--- src/rtl/fifo_pkg.sv ---
// Shared types and helpers for the parametrised synchronous FIFO.
package fifo_pkg;

    // Request encoding is {wr_en, rd_en}.
    typedef enum logic [1:0] {
        IDLE       = 2'b00,
        READ       = 2'b01,
        WRITE      = 2'b10,
        READ_WRITE = 2'b11
    } fifo_op_e;

    function automatic int fifo_depth(input int addr_width);
        return 32'sd1 << addr_width;
    endfunction

endpackage

--- src/rtl/fifo_ram.sv ---
// Simple dual-port RAM: synchronous write, asynchronous read, no reset on storage.
module fifo_ram
    import fifo_pkg::*;
#(
    parameter int DATA_WIDTH = 8,
    parameter int ADDR_WIDTH = 2
) (
    input  logic                  clk,
    input  logic                  we,
    input  logic [ADDR_WIDTH-1:0] waddr,
    input  logic [DATA_WIDTH-1:0] wdata,
    input  logic [ADDR_WIDTH-1:0] raddr,
    output logic [DATA_WIDTH-1:0] rdata
);

    logic [DATA_WIDTH-1:0] mem_q [fifo_depth(ADDR_WIDTH)];

    // Storage write port.
    always_ff @(posedge clk) begin
        if (we) begin
            mem_q[waddr] <= wdata;
        end
    end

    assign rdata = mem_q[raddr];

endmodule

--- src/rtl/fifo_param.sv ---
// Parametrised show-ahead synchronous FIFO with occupancy, programmable
// threshold flags, sticky error flags and synchronous clear.
module fifo_param
    import fifo_pkg::*;
#(
    parameter int DATA_WIDTH = 8,
    parameter int ADDR_WIDTH = 2,
    parameter int AF_LEVEL   = fifo_depth(ADDR_WIDTH) - 1,
    parameter int AE_LEVEL   = 1
) (
    input  logic                  clk,
    input  logic                  reset,
    input  logic                  clear,
    input  logic [DATA_WIDTH-1:0] wdata,
    input  logic                  wr_en,
    output logic                  full,
    output logic                  almost_full,
    output logic [DATA_WIDTH-1:0] rdata,
    input  logic                  rd_en,
    output logic                  empty,
    output logic                  almost_empty,
    output logic [ADDR_WIDTH:0]   count,
    output logic                  overflow,
    output logic                  underflow
);

    localparam logic [ADDR_WIDTH:0] DEPTH_C   = {1'b1, {ADDR_WIDTH{1'b0}}};
    localparam logic [ADDR_WIDTH:0] PTR_ONE_C = {{ADDR_WIDTH{1'b0}}, 1'b1};
    localparam logic [ADDR_WIDTH:0] AF_LVL_C  = AF_LEVEL[ADDR_WIDTH:0];
    localparam logic [ADDR_WIDTH:0] AE_LVL_C  = AE_LEVEL[ADDR_WIDTH:0];

    logic [ADDR_WIDTH:0] wr_ptr_q, wr_ptr_d;
    logic [ADDR_WIDTH:0] rd_ptr_q, rd_ptr_d;
    logic                overflow_q, overflow_d;
    logic                underflow_q, underflow_d;
    logic                wr_accept_s;
    fifo_op_e            op_s;

    // Status is a pure function of the registered pointers.
    assign count        = wr_ptr_q - rd_ptr_q;
    assign full         = (count == DEPTH_C);
    assign empty        = (count == {(ADDR_WIDTH+1){1'b0}});
    assign almost_full  = (count >= AF_LVL_C);
    assign almost_empty = (count <= AE_LVL_C);
    assign overflow     = overflow_q;
    assign underflow    = underflow_q;
    assign op_s         = fifo_op_e'({wr_en, rd_en});

    // Next-state for pointers and sticky error flags; clear overrides requests.
    always_comb begin
        wr_ptr_d    = wr_ptr_q;
        rd_ptr_d    = rd_ptr_q;
        overflow_d  = overflow_q;
        underflow_d = underflow_q;
        wr_accept_s = 1'b0;
        if (clear) begin
            wr_ptr_d    = {(ADDR_WIDTH+1){1'b0}};
            rd_ptr_d    = {(ADDR_WIDTH+1){1'b0}};
            overflow_d  = 1'b0;
            underflow_d = 1'b0;
        end else begin
            case (op_s)
                IDLE: begin
                    wr_ptr_d = wr_ptr_q;
                end
                READ: begin
                    if (!empty) rd_ptr_d = rd_ptr_q + PTR_ONE_C;
                    else        underflow_d = 1'b1;
                end
                WRITE: begin
                    if (!full) begin
                        wr_accept_s = 1'b1;
                        wr_ptr_d    = wr_ptr_q + PTR_ONE_C;
                    end else begin
                        overflow_d = 1'b1;
                    end
                end
                READ_WRITE: begin
                    // DEPTH >= 2, so empty and full are mutually exclusive.
                    if (empty) begin
                        wr_accept_s = 1'b1;
                        wr_ptr_d    = wr_ptr_q + PTR_ONE_C;
                        underflow_d = 1'b1;
                    end else if (full) begin
                        rd_ptr_d   = rd_ptr_q + PTR_ONE_C;
                        overflow_d = 1'b1;
                    end else begin
                        wr_accept_s = 1'b1;
                        wr_ptr_d    = wr_ptr_q + PTR_ONE_C;
                        rd_ptr_d    = rd_ptr_q + PTR_ONE_C;
                    end
                end
                default: begin
                    wr_ptr_d = wr_ptr_q;
                end
            endcase
        end
    end

    // Pointer and error-flag registers.
    always_ff @(posedge clk or posedge reset) begin
        if (reset) begin
            wr_ptr_q    <= {(ADDR_WIDTH+1){1'b0}};
            rd_ptr_q    <= {(ADDR_WIDTH+1){1'b0}};
            overflow_q  <= 1'b0;
            underflow_q <= 1'b0;
        end else begin
            wr_ptr_q    <= wr_ptr_d;
            rd_ptr_q    <= rd_ptr_d;
            overflow_q  <= overflow_d;
            underflow_q <= underflow_d;
        end
    end

    fifo_ram #(
        .DATA_WIDTH(DATA_WIDTH),
        .ADDR_WIDTH(ADDR_WIDTH)
    ) u_ram (
        .clk   (clk),
        .we    (wr_accept_s),
        .waddr (wr_ptr_q[ADDR_WIDTH-1:0]),
        .wdata (wdata),
        .raddr (rd_ptr_q[ADDR_WIDTH-1:0]),
        .rdata (rdata)
    );

endmodule

--- config.mk ---
export PLATFORM = asap7
export DESIGN_NAME = fifo_param
export DESIGN_NICKNAME = d
export VERILOG_FILES = /design/src/rtl/fifo_pkg.sv /design/src/rtl/fifo_ram.sv /design/src/rtl/fifo_param.sv
export SDC_FILE = /design/constraint.sdc
export NUM_CORES = 1
export LEC_CHECK = 0
export BUFFER_PORTS_ARGS = -buffer_cell BUFx2_ASAP7_75t_R
export CORE_MARGIN = 1
export CORE_UTILIZATION = 53
export CORNER = BC
export CTS_BUF_LIST = BUFx4_ASAP7_75t_R BUFx8_ASAP7_75t_R BUFx16f_ASAP7_75t_R
export CTS_CLUSTER_DIAMETER = 30
export DETAILED_ROUTE_END_ITERATION = 16
export PLACE_DENSITY = 0.89
export SYNTH_ARGS = -nofsm -noshare
export SYNTH_HDL_FRONTEND = slang
export SYNTH_HIERARCHICAL = 1
export SYNTH_MINIMUM_KEEP_SIZE = 0
export SYNTH_SLANG_ARGS = --single-unit
export TNS_END_PERCENT = 50
--- constraint.sdc ---
# times in ps, capacitances in fF
create_clock -name clk -period 270 [get_ports clk]
set_input_delay 54 -clock clk [delete_from_list [all_inputs] [get_ports clk]]
set_output_delay 54 -clock clk [all_outputs]
set_load 0.5 [all_outputs]
# Yosys cells after proc, flatten, opt, wreduce, memory -nomap -nowiden
# Memories as Yosys holds them, arrays and structs flattened.
# Index checks and enable logic that the tools add are counted.
# classes
n_addsub	3
mul	0
n_div	0
n_lt_le_gt_ge	2
eq_ne	6
shifts	0
n_mux	20
bitwise_logic	0
reduce_logical	8
# op_table
operator	count
two-way mux 3 bit	6
two-way mux 1 bit	11
adder 3 x 1 -> 3 bit (second input constant)	2
case mux 3 bit (2 select lines)	1
AND reduction 2 bit	3
== test 2 bit (second input constant)	2
case mux 1 bit (2 select lines)	2
nonzero test 2 bit	2
== test 3 bit (second input constant)	1
greater-or-equal comparator 3 x 2 -> 1 bit (second input constant)	1
less-or-equal comparator 3 x 1 -> 1 bit (second input constant)	1
zero test 3 bit	1
!= test 3 bit (second input constant)	1
nonzero test 3 bit	1
subtractor 3 bit	1
== test 2 x 1 -> 1 bit (second input constant)	1
!= test 2 bit (second input constant)	1
OR reduction 2 bit	1
# totals
reg_bits	8
latch_bits	0
mem_bits_rw	32
mem_bits_ro	0
input_bits	13
memories	1
# memory_table
memory	words	word_bits	rd	rd_ports_with_merged_regs	write_ports	line	source
u_ram.mem_q	4	8	1	0	1	fifo_ram.sv:16	logic [DATA_WIDTH-1:0] mem_q [fifo_depth(ADDR_WIDTH)];

# Logic depth before layout (Yosys ltp)
# Gate-level depths: netlist of the first run.
# logic_depth
ltp_word	8
ltp_mapped	12
depth_no_buf	9

# Cells and area by module
# Netlist of the first run, hierarchy kept.
# by_module_without_submodules
mod	instances	cells_per_inst	area_per_inst_um2	seq_area_each_um2
fifo_ram	1	180	22.220	9.331
fifo_param	1	75	9.871	3.033

# Worst setup path before layout of the first run
# No wires, ideal clock.
# synth_path
path_type	reg2reg
from	register rd_ptr_q[0]
to	memory u_ram.mem_q[1][0]
setup_time_ps	7.7
arrival_time_ps	280.8
required_time_ps	262.3
setup_slack_ps	-18.5
path_stages_with_launch	12
path_buffers	2
path_cell_list	DFFASRHQNx1 -> BUFx4f -> INVx2 -> NAND2x1 -> FAx1 -> XNOR2x1 -> XNOR2x2 -> OA211x2 -> BUFx3 -> NAND2x2 -> NOR2x1 -> OA21x2
# synth_via
elab_chain_cells	8
elab_cells_between_ends	9
cone_classes	add/sub: 1; eq/ne: 1; mux: 6; reduce/logical: 1
# synth_lines
item	line	source
from (decl)	fifo_param.sv:33	logic [ADDR_WIDTH:0] rd_ptr_q, rd_ptr_d;
from (signal assigned)	fifo_param.sv:104	rd_ptr_q <= {(ADDR_WIDTH+1){1'b0}};
from (signal assigned)	fifo_param.sv:109	rd_ptr_q <= rd_ptr_d;
subtractor 3 bit *	fifo_param.sv:40	assign count = wr_ptr_q - rd_ptr_q;
== test 3 bit	fifo_param.sv:41	assign full = (count == DEPTH_C);
two-way mux 1 bit	fifo_param.sv:71, fifo_param.sv:84	
two-way mux 1 bit	fifo_param.sv:80	if (empty) begin
case mux 1 bit (2 select lines) *	fifo_param.sv:62	case (op_s)
two-way mux 1 bit *	fifo_param.sv:56	if (clear) begin
via wr_accept_s	fifo_param.sv:36	logic wr_accept_s;
two-way mux 1 bit *	fifo_ram.sv:20	if (we) begin
two-way mux 1 bit (not written as such) *	fifo_ram.sv:21	mem_q[waddr] <= wdata;
to (decl)	fifo_ram.sv:16	
# Mark *: on every way through the listed nets, which the timed path passes. The rest lies on a longest branch.

# Worst setup path in the final report of the first run
# layout_path
from	register rd_ptr_q[0]
to	output full
# layout_via
elab_chain_cells	2
# layout_lines
item	line	source
subtractor 3 bit	fifo_param.sv:40	
== test 3 bit	fifo_param.sv:41	
to (decl)	fifo_param.sv:16	output logic full,
# Every way passes these cells.

==> results of run 1 <==
==> cells in the mapped netlist, types with 2 or more instances <==
| library cell | number | area share [%] |
|---|---|---|
| AND2x2_ASAP7_75t_R | 6 | 1.6 |
| AND3x1_ASAP7_75t_R | 5 | 1.4 |
| AND4x1_ASAP7_75t_R | 12 | 3.8 |
| AO211x2_ASAP7_75t_R | 3 | 2.2 |
| AO21x1_ASAP7_75t_R | 23 | 6.3 |
| AO21x2_ASAP7_75t_R | 3 | 0.95 |
| BUFx2_ASAP7_75t_R | 4 | 0.91 |
| BUFx3_ASAP7_75t_R | 3 | 0.82 |
| BUFx4f_ASAP7_75t_R | 2 | 0.73 |
| BUFx6f_ASAP7_75t_R | 3 | 1.4 |
| DFFASRHQNx1_ASAP7_75t_R | 8 | 9.5 |
| DFFHQNx1_ASAP7_75t_R | 32 | 29 |
| INVx1_ASAP7_75t_R | 41 | 5.6 |
| NAND2x1_ASAP7_75t_R | 18 | 4.9 |
| NOR2x1_ASAP7_75t_R | 9 | 2.5 |
| OA211x2_ASAP7_75t_R | 11 | 4.0 |
| OA21x2_ASAP7_75t_R | 31 | 9.9 |
| OR3x1_ASAP7_75t_R | 11 | 3.0 |
| OR4x1_ASAP7_75t_R | 12 | 3.8 |
| OR5x1_ASAP7_75t_R | 2 | 0.73 |
| XNOR2x2_ASAP7_75t_R | 3 | 1.5 |
==> cell families (layout without fill, tap and decap cells) <==
family | Yosys count | after routing | synth area share [%]
AND/OR/NAND/NOR | 80 | 81 | 23.8
AO/OA/AOI/OAI | 72 | 72 | 23.6
buffers and inverters | 56 | 100 | 10.7
flip-flops | 40 | 40 | 38.5
XOR/XNOR | 5 | 5 | 2.54
adder cells (fa/ha/maj) | 1 | 1 | 0.636
other | 1 | 8 | 0.136
==> what timing repair did <==
| action | in CTS | in global routing |
|---|---|---|
| gates resized for setup | 9 | 17 |
| setup buffers | 4 | 3 |
| gates cloned | 0 | 1 |
| hold buffers | 0 | 0 |
| pin swaps | 4 | 8 |
| setup endpoints to repair | 11 | 44 |
==> cell type report <==
class / instances / area share, %
inverters: 43 / 5.36
clock inverters: 1 / 0.187
clock buffers: 6 / 2.14
multi-input cells: 159 / 43.4
repair buffers: 50 / 12.0
tie cells: 8 / 0.900
well taps: 56 / 4.20
flip-flops and latches: 40 / 31.8
==> worst max-delay path by stage <==
stage / to / startpoint
3_5_place_dp: u_ram/mem_q[3][4] / rd_ptr_q[0]
5_1_grt: full / rd_ptr_q[0]
6_report: full / rd_ptr_q[0]
3_3_place_gp: u_ram/mem_q[0][1] / rd_ptr_q[0]
2_1_floorplan: u_ram/mem_q[3][5] / rd_ptr_q[0]
4_1_cts: full / rd_ptr_q[0]
==> through the flow <==
step                hold WS [ps]  TNS, ps  cells
floorplan                   45.1    -13.4    262
finish                      17.4     -210    363
global route                16.3     -442    363
CTS                         16.7    -57.4    359
global placement            46.0        0    349
detailed placement          46.3        0    349
==> registers in the layout, summed over array words and instances, names as in the netlist <==
register,flops
wr_ptr_q,3
rd_ptr_q,3
underflow,1
u_ram/mem_q,32
overflow,1
==> layer usage <==
| metal | vias to the layer above | global-route usage, % | wire length, um |
|---|---|---|---|
| M1 | 960 | - | - |
| M2 | 1267 | 18.9 | 244 |
| M3 | 155 | 15.4 | 326 |
| M4 | 27 | 2.26 | 61 |
| M5 | 0 | 2.49 | 21 |
| M6 | 0 | 0 | 0 |
| M7 | - | 0 | 0 |
==> critical path: cells and delay by family, from the launching register on <==
kind,cells,cell delay [ps]
adder cells (fa/ha/maj),1,26
flip-flops,1,56
buffers and inverters,3,29
AND/OR/NAND/NOR,2,21
XOR/XNOR,2,57
==> power by group <==
part | switching (W) | total (W) | internal (W)
clock | 0.0000758 | 0.000155 | 0.0000797
sequential | 0.0000613 | 0.000448 | 0.000387
combinational | 0.000311 | 0.000701 | 0.000390
==> results.sh, run 1 <==
export IMPL_run_status="finished with violations"
export IMPL_violated_checks="negative setup slack"
export IMPL_synth_yosys_seq_area_share_pct=38.5
export IMPL_core_area_sq_um=58.4
export IMPL_regToRegStartpoint="rd_ptr_q[0]"
export IMPL_drt_first_pass_iters=4
export IMPL_cellPowerDensity_nw_per_um2=33600
export IMPL_post_route_cell_area_sq_um=38.9
export IMPL_crit_required_ps=216
export IMPL_placed_area_sq_um=36.3
export IMPL_timing_critical_path_from_type="register"
export IMPL_number_of_fill_cells=285
export IMPL_crit_arrival_ps=233
export IMPL_gr_total_overflow=0
export IMPL_mostFrequentLayoutCell="INVx1_ASAP7_75t_R"
export IMPL_timing_worst_setup_path_type="register to primary output"
export IMPL_grt_first_pass_wirelength_um=1010
export IMPL_yosysWarningCount=33
export IMPL_ys_async_sr_fraction_pct=20.0
export IMPL_globalRouteTotalUtil_pct=8.00
export IMPL_hold_crit_depth=2
export IMPL_hold_path_startpoint="clear"
export IMPL_postRouteAntennaNets=0
export IMPL_antenna_diode_instance_count=0
export IMPL_dpl_worst_slack_ps=7.81
export IMPL_post_drt_via_cell_ratio=6.64
export IMPL_crit_path_end_kind="primary output"
export IMPL_crit_reg2reg_capture="u_ram/mem_q[1][7]"
export IMPL_peak_clock_frequency_supported_by_timing_mhz=3490
export IMPL_syn2layout_area_growth_pct=21.2
export IMPL_hpwl_reported_at_the_end_of_detailed_placement_um=444
export IMPL_post_route_cells_drive_above_1_share_pct=42.3
export IMPL_layout_min_cycle_time_ps=287
export IMPL_port_buffers=29
export IMPL_wl_per_cell_um=1.80
export IMPL_layout_worst_path_cycle_share_pct=106
export IMPL_post_layout_total_power_w=0.00131
export IMPL_multi_input_comb_area_sq_um=16.9
export IMPL_worst_path_max_fanout=4
export IMPL_crit_path_top_delay_cell="DFFASRHQNx1_ASAP7_75t_R"
export IMPL_synth_area_sq_um=32.1
export IMPL_mostFrequentLayoutCells="39 x INVx1_ASAP7_75t_R, 32 x DFFHQNx1_ASAP7_75t_R, 31 x OA21x2_ASAP7_75t_R, 25 x BUFx2_ASAP7_75t_R, 23 x AO21x1_ASAP7_75t_R"
export IMPL_layout_core_utilization_pct=66.6
export IMPL_cts_reportedPaths_clkPinSlew_ps=18
export IMPL_num_vias=2409
export IMPL_power_static_leakage_nw=24.3
export IMPL_remaining_drc_errors=0
export IMPL_grt_pass1_vias=2229
export IMPL_cap_violations=0
export IMPL_power_ir_vdd_worst_mv=6.19
export IMPL_design_final_nets=321
export IMPL_clock_tree_htree_level_count=2
export IMPL_setup_repair_after_global_routing_missed_its_margin="true"
export IMPL_timing_final_ws_setup_ps=-16.9
export IMPL_initial_utilization_pct=55.0
export IMPL_worstSkewPairLatency_ps=42
export IMPL_count_of_clock_tree_sinks=40
export IMPL_die_height_um=9.78
export IMPL_layout_area_seq_sq_um=12.4
export IMPL_hold_path_endpoint="wr_ptr_q[1]"
export IMPL_finalSetupViolations=37
export IMPL_cts_inserted_buffers=5
export IMPL_clockBufferDepth=2
export IMPL_die_area_sq_um=95.7
export IMPL_synthCells=255
export IMPL_die_w_um=9.78
export IMPL_synth_ff_latch_count=40
export IMPL_setup_reg_to_reg_worst_slack_ps=-8
export IMPL_critical_path_max_stage_delay_ps=56
export IMPL_worstRegToRegCells=11
export IMPL_design_portCount=30
export IMPL_placement_rows=28
export IMPL_synthDistinctLibCells=34
export IMPL_timing_max_transition_violations_final=0
export IMPL_max_slew_worst_pin_slew_ps=94.7
export IMPL_grt_start_max_net_pins=28
export IMPL_synthesized_area_divided_by_synthesized_cell_count_sq_um=0.126
export IMPL_worst_max_slew_margin_expressed_relative_to_the_limit_pct=70.4
export IMPL_clock_tree_root_cell="BUFx4_ASAP7_75t_R"
export IMPL_tritoncts_clock_tree="built"
export IMPL_routed_wl_um=653
export IMPL_path_cells="INVx6 > NAND2x2 > FAx1 > XNOR2x1 > XNOR2x2 > INVx5 > AND2x4 > BUFx3"
export IMPL_final_wtd_congestion=0.538
export IMPL_ys_flop_type="DFFHQNx1_ASAP7_75t_R"
export IMPL_fin_worst_skew_ps=2.46
export IMPL_hp_class="primary input to register"
export IMPL_finalHoldViolCount=0
export IMPL_drtIter0Drc=32
Power figures use the tool's default switching activity.
==> inputs of run 2 (changes only) <==
Settings changed: PLACE_DENSITY 0.89 to 0.81.
==> results.sh, run 2 (synthesized netlist as in run 1, its figures left out) <==
export IMPL_num_vias=2444
export IMPL_remaining_drc_errors=0
export IMPL_cts_reportedPaths_clkPinSlew_ps=20
export IMPL_finalHoldViolCount=0
export IMPL_violated_checks="negative setup slack"
export IMPL_largest_register_ffs=32
export IMPL_timing_worst_setup_path_type="register to primary output"
export IMPL_regToRegStartpoint="rd_ptr_q[0]"
export IMPL_number_of_fill_cells=313
export IMPL_setup_repair_after_global_routing_missed_its_margin="true"
export IMPL_port_buffers=29
export IMPL_post_route_cells_drive_above_1_share_pct=40.8
export IMPL_grt_pass1_vias=2143
export IMPL_die_w_um=9.78
export IMPL_grt_first_pass_wirelength_um=1010
export IMPL_post_route_cell_area_sq_um=38.1
export IMPL_clockBufferDepth=2
export IMPL_die_height_um=9.78
export IMPL_layout_area_seq_sq_um=12.4
export IMPL_power_ir_vdd_worst_mv=6.81
export IMPL_layout_worst_path_cycle_share_pct=108
export IMPL_fin_worst_skew_ps=2.65
export IMPL_hold_crit_depth=2
export IMPL_mostFrequentLayoutCell="INVx1_ASAP7_75t_R"
export IMPL_timing_critical_path_from_type="register"
export IMPL_crit_required_ps=216
export IMPL_syn2layout_area_growth_pct=18.9
export IMPL_finalSetupViolations=5
export IMPL_layout_min_cycle_time_ps=290
export IMPL_crit_path_end_kind="primary output"
export IMPL_critical_path_max_stage_delay_ps=56
export IMPL_design_portCount=30
export IMPL_power_static_leakage_nw=23.4
export IMPL_wl_per_cell_um=1.77
export IMPL_worst_path_max_fanout=6
export IMPL_path_cells="INVx6 > NAND2x2 > FAx1 > XNOR2x1 > XNOR2x2 > INVx5 > AND2x4 > BUFx3"
export IMPL_final_wtd_congestion=0.554
export IMPL_placed_area_sq_um=36.2
export IMPL_peak_clock_frequency_supported_by_timing_mhz=3440
export IMPL_mostFrequentLayoutCells="40 x INVx1_ASAP7_75t_R, 32 x DFFHQNx1_ASAP7_75t_R, 31 x OA21x2_ASAP7_75t_R, 27 x BUFx2_ASAP7_75t_R, 23 x AO21x1_ASAP7_75t_R"
export IMPL_worstRegToRegCells=10
export IMPL_tritoncts_clock_tree="built"
export IMPL_post_layout_total_power_w=0.00130
export IMPL_post_cts_hold_buffer_count=0
export IMPL_register_bank_with_the_most_flops="u_ram/mem_q"
export IMPL_design_final_nets=319
export IMPL_hp_class="primary input to register"
export IMPL_setup_reg_to_reg_worst_slack_ps=4
export IMPL_crit_reg2reg_capture="u_ram/mem_q[3][4]"
export IMPL_cts_inserted_buffers=5
export IMPL_initial_utilization_pct=55.0
export IMPL_timing_final_ws_setup_ps=-20.4
export IMPL_multi_input_comb_area_sq_um=16.5
export IMPL_hpwl_reported_at_the_end_of_detailed_placement_um=453
export IMPL_die_area_sq_um=95.7
export IMPL_crit_arrival_ps=236
export IMPL_grt_start_max_net_pins=28
export IMPL_routed_wl_um=640
export IMPL_cellPowerDensity_nw_per_um2=34000
export IMPL_clock_tree_htree_level_count=2
export IMPL_cap_violations=0
export IMPL_drt_first_pass_iters=4
export IMPL_worstSkewPairLatency_ps=43
export IMPL_clock_tree_root_cell="BUFx4_ASAP7_75t_R"
export IMPL_globalRouteTotalUtil_pct=8.15
export IMPL_timing_max_transition_violations_final=0
export IMPL_layout_top_registers="u_ram/mem_q (32), rd_ptr_q (3), wr_ptr_q (3)"
export IMPL_core_area_sq_um=58.4
export IMPL_antenna_diode_instance_count=0
export IMPL_post_drt_via_cell_ratio=6.75
export IMPL_drtIter0Drc=41
export IMPL_hold_path_endpoint="wr_ptr_q[1]"
export IMPL_placement_rows=28
export IMPL_postRouteAntennaNets=0
export IMPL_worst_max_slew_margin_expressed_relative_to_the_limit_pct=75.9
export IMPL_gr_total_overflow=0
export IMPL_hold_path_startpoint="clear"
export IMPL_run_status="finished with violations"
export IMPL_max_slew_worst_pin_slew_ps=77.2
export IMPL_crit_path_top_delay_cell="DFFASRHQNx1_ASAP7_75t_R"
export IMPL_count_of_clock_tree_sinks=40
## run 2: cell types whose count changed in the layout (fill, tap and decap cells not counted), moves of 2 or more
cell                before  now
BUFx6f_ASAP7_75t_R       5    2
AND3x1_ASAP7_75t_R       3    5
BUFx2_ASAP7_75t_R       25   27
BUFx3_ASAP7_75t_R       17   19
## run 2: power breakdown
group	total, W	leakage (nW)	internal (W)	switching [W]
Combinational	0.000683	17.0	0.000381	0.000302
Clock	0.000169	0.853	0.0000832	0.0000863
Sequential	0.000443	5.56	0.000386	0.0000572
Total	0.00130	23.4	0.000851	0.000445
## run 2: final cells by class
class,instances,share of cell area [%]
Clock buffer,6,2.18
Clock inverter,2,0.497
Inverter,43,5.35
Multi-Input combinational cell,158,43.4
Sequential cell,40,32.4
Tap cell,56,4.28
Tie cell,8,0.917
Timing Repair Buffer,49,11.0
## run 2: worst max-delay path by stage
| stage | from | to | slack [ps] | cells after the start |
|---|---|---|---|---|
| global placement | rd_ptr_q[0] | u_ram/mem_q[3][2] | 10 | 10 |
| global route | rd_ptr_q[0] | full | -26 | 8 |
| floorplan | rd_ptr_q[0] | u_ram/mem_q[3][5] | -3 | 12 |
| detailed placement | rd_ptr_q[0] | u_ram/mem_q[3][1] | 6 | 10 |
| finish | rd_ptr_q[0] | full | -20 | 8 |
| CTS | rd_ptr_q[0] | full | -19 | 8 |
## run 2: metrics by stage
step                instances  worst slack [ps]  util [%]  hold slack [ps]  TNS [ps]
floorplan                 262             -2.87         -             45.1     -13.4
detailed placement        348              6.45      62.1             46.2         0
global route              362             -25.9      65.3             15.6      -108
global placement          348              9.75      62.1             46.0         0
finish                    362             -20.4      65.3             16.8     -79.9
CTS                       359             -18.5      64.5             16.3     -71.3
## run 2: worst max-delay path: cells and delay by family (launching register included)
| kind | cells | cell delay [ps] |
|---|---|---|
| flops | 1 | 56 |
| buf+inv | 3 | 31 |
| simple gates | 2 | 22 |
| fa+ha+maj | 1 | 25 |
| xor+xnor | 2 | 58 |
## run 2: timing repair
| action | 4_1_cts | 5_1_grt |
|---|---|---|
| pin swaps | 4 | 1 |
| setup endpoints to repair | 13 | 13 |
| gates resized for setup | 7 | 7 |
| setup buffers | 4 | 1 |
| cloned | 0 | 2 |
## run 2: routing by layer
layer  up-vias  share of wire (%)  wire length (um)  global-route usage [%]
M4          32                 11                68                    2.76
M3         176                 46               296                    15.1
M1         957                  -                 -                       -
M6           0                  0                 0                       0
M2        1279                 40               253                    19.8
M7           -                  0                 0                       0
M5           0                3.4                22                    2.23
==> inputs of run 3 (changes only) <==
Settings changed: CAP_MARGIN set to 10, SYNTH_HIERARCHICAL 1 to unset, SYNTH_MINIMUM_KEEP_SIZE 0 to unset.
==> results.sh, run 3 <==
export IMPL_run_status="finished with violations"
export IMPL_violated_checks="negative setup slack"
export IMPL_path_common_cell="XOR2x2_ASAP7_75t_R"
export IMPL_setup_total_negative_slack_ps=-101
export IMPL_layout_area_seq_sq_um=12.4
export IMPL_mostFrequentLayoutCell="NAND2x1_ASAP7_75t_R"
export IMPL_cts_inserted_buffers=5
export IMPL_fin_worst_skew_ps=2.32
export IMPL_worstSkewPairLatency_ps=42
export IMPL_timing_max_transition_violations_final=0
export IMPL_synth_area_sq_um=33.5
export IMPL_critical_path_max_stage_delay_ps=56
export IMPL_yosysWarningCount=1
export IMPL_synthesized_area_divided_by_synthesized_cell_count_sq_um=0.140
export IMPL_grt_pass1_vias=2137
export IMPL_remaining_drc_errors=0
export IMPL_ys_top_cells_by_count="43 x NAND2x1_ASAP7_75t_R, 32 x DFFHQNx1_ASAP7_75t_R, 32 x OAI22x1_ASAP7_75t_R"
export IMPL_crit_path_top_delay_cell="DFFASRHQNx1_ASAP7_75t_R"
export IMPL_syn2layout_area_growth_pct=12.0
export IMPL_layout_core_utilization_pct=60.7
export IMPL_worst_path_max_fanout=6
export IMPL_clock_tree_root_cell="BUFx4_ASAP7_75t_R"
export IMPL_gr_total_overflow=0
export IMPL_synth_most_common_cell="NAND2x1_ASAP7_75t_R"
export IMPL_worst_max_slew_margin_expressed_relative_to_the_limit_pct=76.8
export IMPL_max_slew_worst_pin_slew_ps=74.3
export IMPL_num_vias=2290
export IMPL_port_buffers=29
export IMPL_routed_wl_um=606
export IMPL_design_final_nets=290
export IMPL_clock_tree_htree_level_count=2
export IMPL_drt_first_pass_iters=2
export IMPL_finalHoldViolCount=0
export IMPL_synthDistinctLibCells=36
export IMPL_cellPowerDensity_nw_per_um2=38200
export IMPL_area_share_of_the_leading_cell_type_in_the_synthesized_netlist_pct=27.9
export IMPL_setup_repair_after_global_routing_missed_its_margin="true"
export IMPL_register_bank_with_the_most_flops="u_ram.mem_q"
export IMPL_final_wtd_congestion=0.531
export IMPL_postRouteAntennaNets=0
export IMPL_clockBufferDepth=2
export IMPL_grt_start_max_net_pins=33
export IMPL_design_portCount=30
export IMPL_post_layout_total_power_w=0.00143
export IMPL_peak_clock_frequency_supported_by_timing_mhz=3390
export IMPL_core_area_sq_um=61.7
export IMPL_post_route_cells_drive_above_1_share_pct=32.9
export IMPL_finalSetupViolations=5
export IMPL_grt_first_pass_wirelength_um=1000
export IMPL_ys_async_sr_fraction_pct=20.0
export IMPL_layout_top_registers="u_ram.mem_q (32), rd_ptr_q (3), wr_ptr_q (3)"
export IMPL_yosysTopAreaCell="DFFHQNx1_ASAP7_75t_R"
export IMPL_hpwl_reported_at_the_end_of_detailed_placement_um=423
export IMPL_drtIter0Drc=46
export IMPL_power_static_leakage_nw=22.4
export IMPL_crit_path_end_kind="primary output"
export IMPL_cts_reportedPaths_clkPinSlew_ps=19
export IMPL_post_drt_via_cell_ratio=6.84
export IMPL_synthCells=239
export IMPL_timing_worst_setup_path_type="register to primary output"
export IMPL_crit_arrival_ps=241
export IMPL_die_height_um=9.95
export IMPL_wl_per_cell_um=1.81
export IMPL_number_of_fill_cells=313
export IMPL_initial_utilization_pct=54.3
export IMPL_layout_min_cycle_time_ps=295
export IMPL_tritoncts_clock_tree="built"
export IMPL_layout_worst_path_cycle_share_pct=109
export IMPL_mostFrequentLayoutCells="43 x NAND2x1_ASAP7_75t_R, 32 x OAI22x1_ASAP7_75t_R, 32 x DFFHQNx1_ASAP7_75t_R, 25 x BUFx2_ASAP7_75t_R, 18 x INVx1_ASAP7_75t_R"
export IMPL_timing_critical_path_from_type="register"
export IMPL_yosys_top_cells_area="DFFHQNx1_ASAP7_75t_R 28%, OAI22x1_ASAP7_75t_R 14%, NAND2x1_ASAP7_75t_R 11%"
export IMPL_ys_flop_type="DFFHQNx1_ASAP7_75t_R"
export IMPL_timing_final_ws_setup_ps=-24.7
export IMPL_dpl_worst_slack_ps=14.7
export IMPL_hp_class="primary input to asynchronous set/reset pin"
export IMPL_synth_yosys_seq_area_share_pct=36.9
export IMPL_path_cells="INVx6 > AND2x4 > FAx1 > XOR2x2 > XOR2x2 > INVx4 > AO21x1 > BUFx3"
export IMPL_globalRouteTotalUtil_pct=7.95
export IMPL_placement_rows=29
export IMPL_cap_violations=0
export IMPL_synth_ff_latch_count=40
export IMPL_count_of_clock_tree_sinks=40
export IMPL_die_w_um=9.95
export IMPL_setup_reg_to_reg_worst_slack_ps=10
export IMPL_largest_register_ffs=32
export IMPL_crit_required_ps=216
export IMPL_antenna_diode_instance_count=0
export IMPL_power_ir_vdd_worst_mv=8.29
export IMPL_die_area_sq_um=99.0
export IMPL_multi_input_comb_area_sq_um=17.7
-- run 3: changes by cell type after synthesis, sizes merged, moves of 12 or more --
cell / change
OA21: -29
NAND2: +24
INV: -23
OR4: -12
OAI22: +32
AO21: -16
-- run 3: final timing paths --
path	cells past startpoint	startpoint	endpoint
worst min-delay path	2	reset	overflow
worst min register to register	1	u_ram.mem_q[1][0]	u_ram.mem_q[1][0]
max in group asynchronous	2	reset	wr_ptr_q[1]
worst max-delay path	8	rd_ptr_q[0]	almost_full
min in group clk	2	clear	rd_ptr_q[1]
worst max register to register	10	rd_ptr_q[0]	u_ram.mem_q[0][7]
-- run 3: worst max-delay path, delay by kind of cell, from the launching register on --
kind	cells	cell delay [ps]
AO/OA/AOI/OAI	1	17
XOR/XNOR	2	61
adder cells (fa/ha/maj)	1	20
buffers and inverters	3	30
flip-flops	1	56
AND/OR/NAND/NOR	1	14
-- run 3: cells by family after synthesis --
| family | Yosys count | share of synthesized area (%) |
|---|---|---|
| buffers and inverters | 40 | 10.3 |
| AND/OR/NAND/NOR | 79 | 21.2 |
| other | 1 | 0.131 |
| adder cells (fa/ha/maj) | 1 | 0.609 |
| AO/OA/AOI/OAI | 73 | 28.4 |
| XOR/XNOR | 5 | 2.48 |
| flip-flops | 40 | 36.9 |
-- run 3: layout make-up --
| cell class | instances | share of cell area [%] |
|---|---|---|
| Timing Repair Buffer | 43 | 9.53 |
| Tap cell | 58 | 4.51 |
| Multi-Input combinational cell | 158 | 47.1 |
| Sequential cell | 40 | 33.0 |
| Tie cell | 8 | 0.933 |
| Clock buffer | 6 | 1.83 |
| Clock inverter | 2 | 0.467 |
| Inverter | 20 | 2.64 |
-- run 3: metal layers --
layer / part of all wire [%] / global-route usage, % / up-vias / wire length (um)
M5: 4.0 / 2.42 / 0 / 24
M3: 50 / 15.4 / 143 / 300
M6: 0 / 0 / 0 / 0
M1: - / - / 881 / -
M7: 0 / 0 / - / 0
M4: 8.9 / 2.27 / 29 / 54
M2: 37 / 18.6 / 1237 / 226
-- run 3: stage by stage --
step	area [sq um]	cells	hold WS, ps
finish	37.5	335	19.4
global route	37.5	335	19.8
CTS	37.2	332	19.8
detailed placement	36.0	322	34.9
global placement	36.0	322	34.1
floorplan	34.0	246	33.2
-- run 3: power by group --
part / internal, W / total [W] / switching (W)
logic: 0.000396 / 0.000790 / 0.000394
clock network: 0.0000661 / 0.000147 / 0.0000805
registers: 0.000405 / 0.000495 / 0.0000903
-- run 3: repair_timing --
action                                  4_1_cts  5_1_grt
pin swaps                                     2        3
gates resized for setup                       4        2
hold buffers                                  0        0
endpoints found under the setup margin        5        8
setup buffers                                 2        3
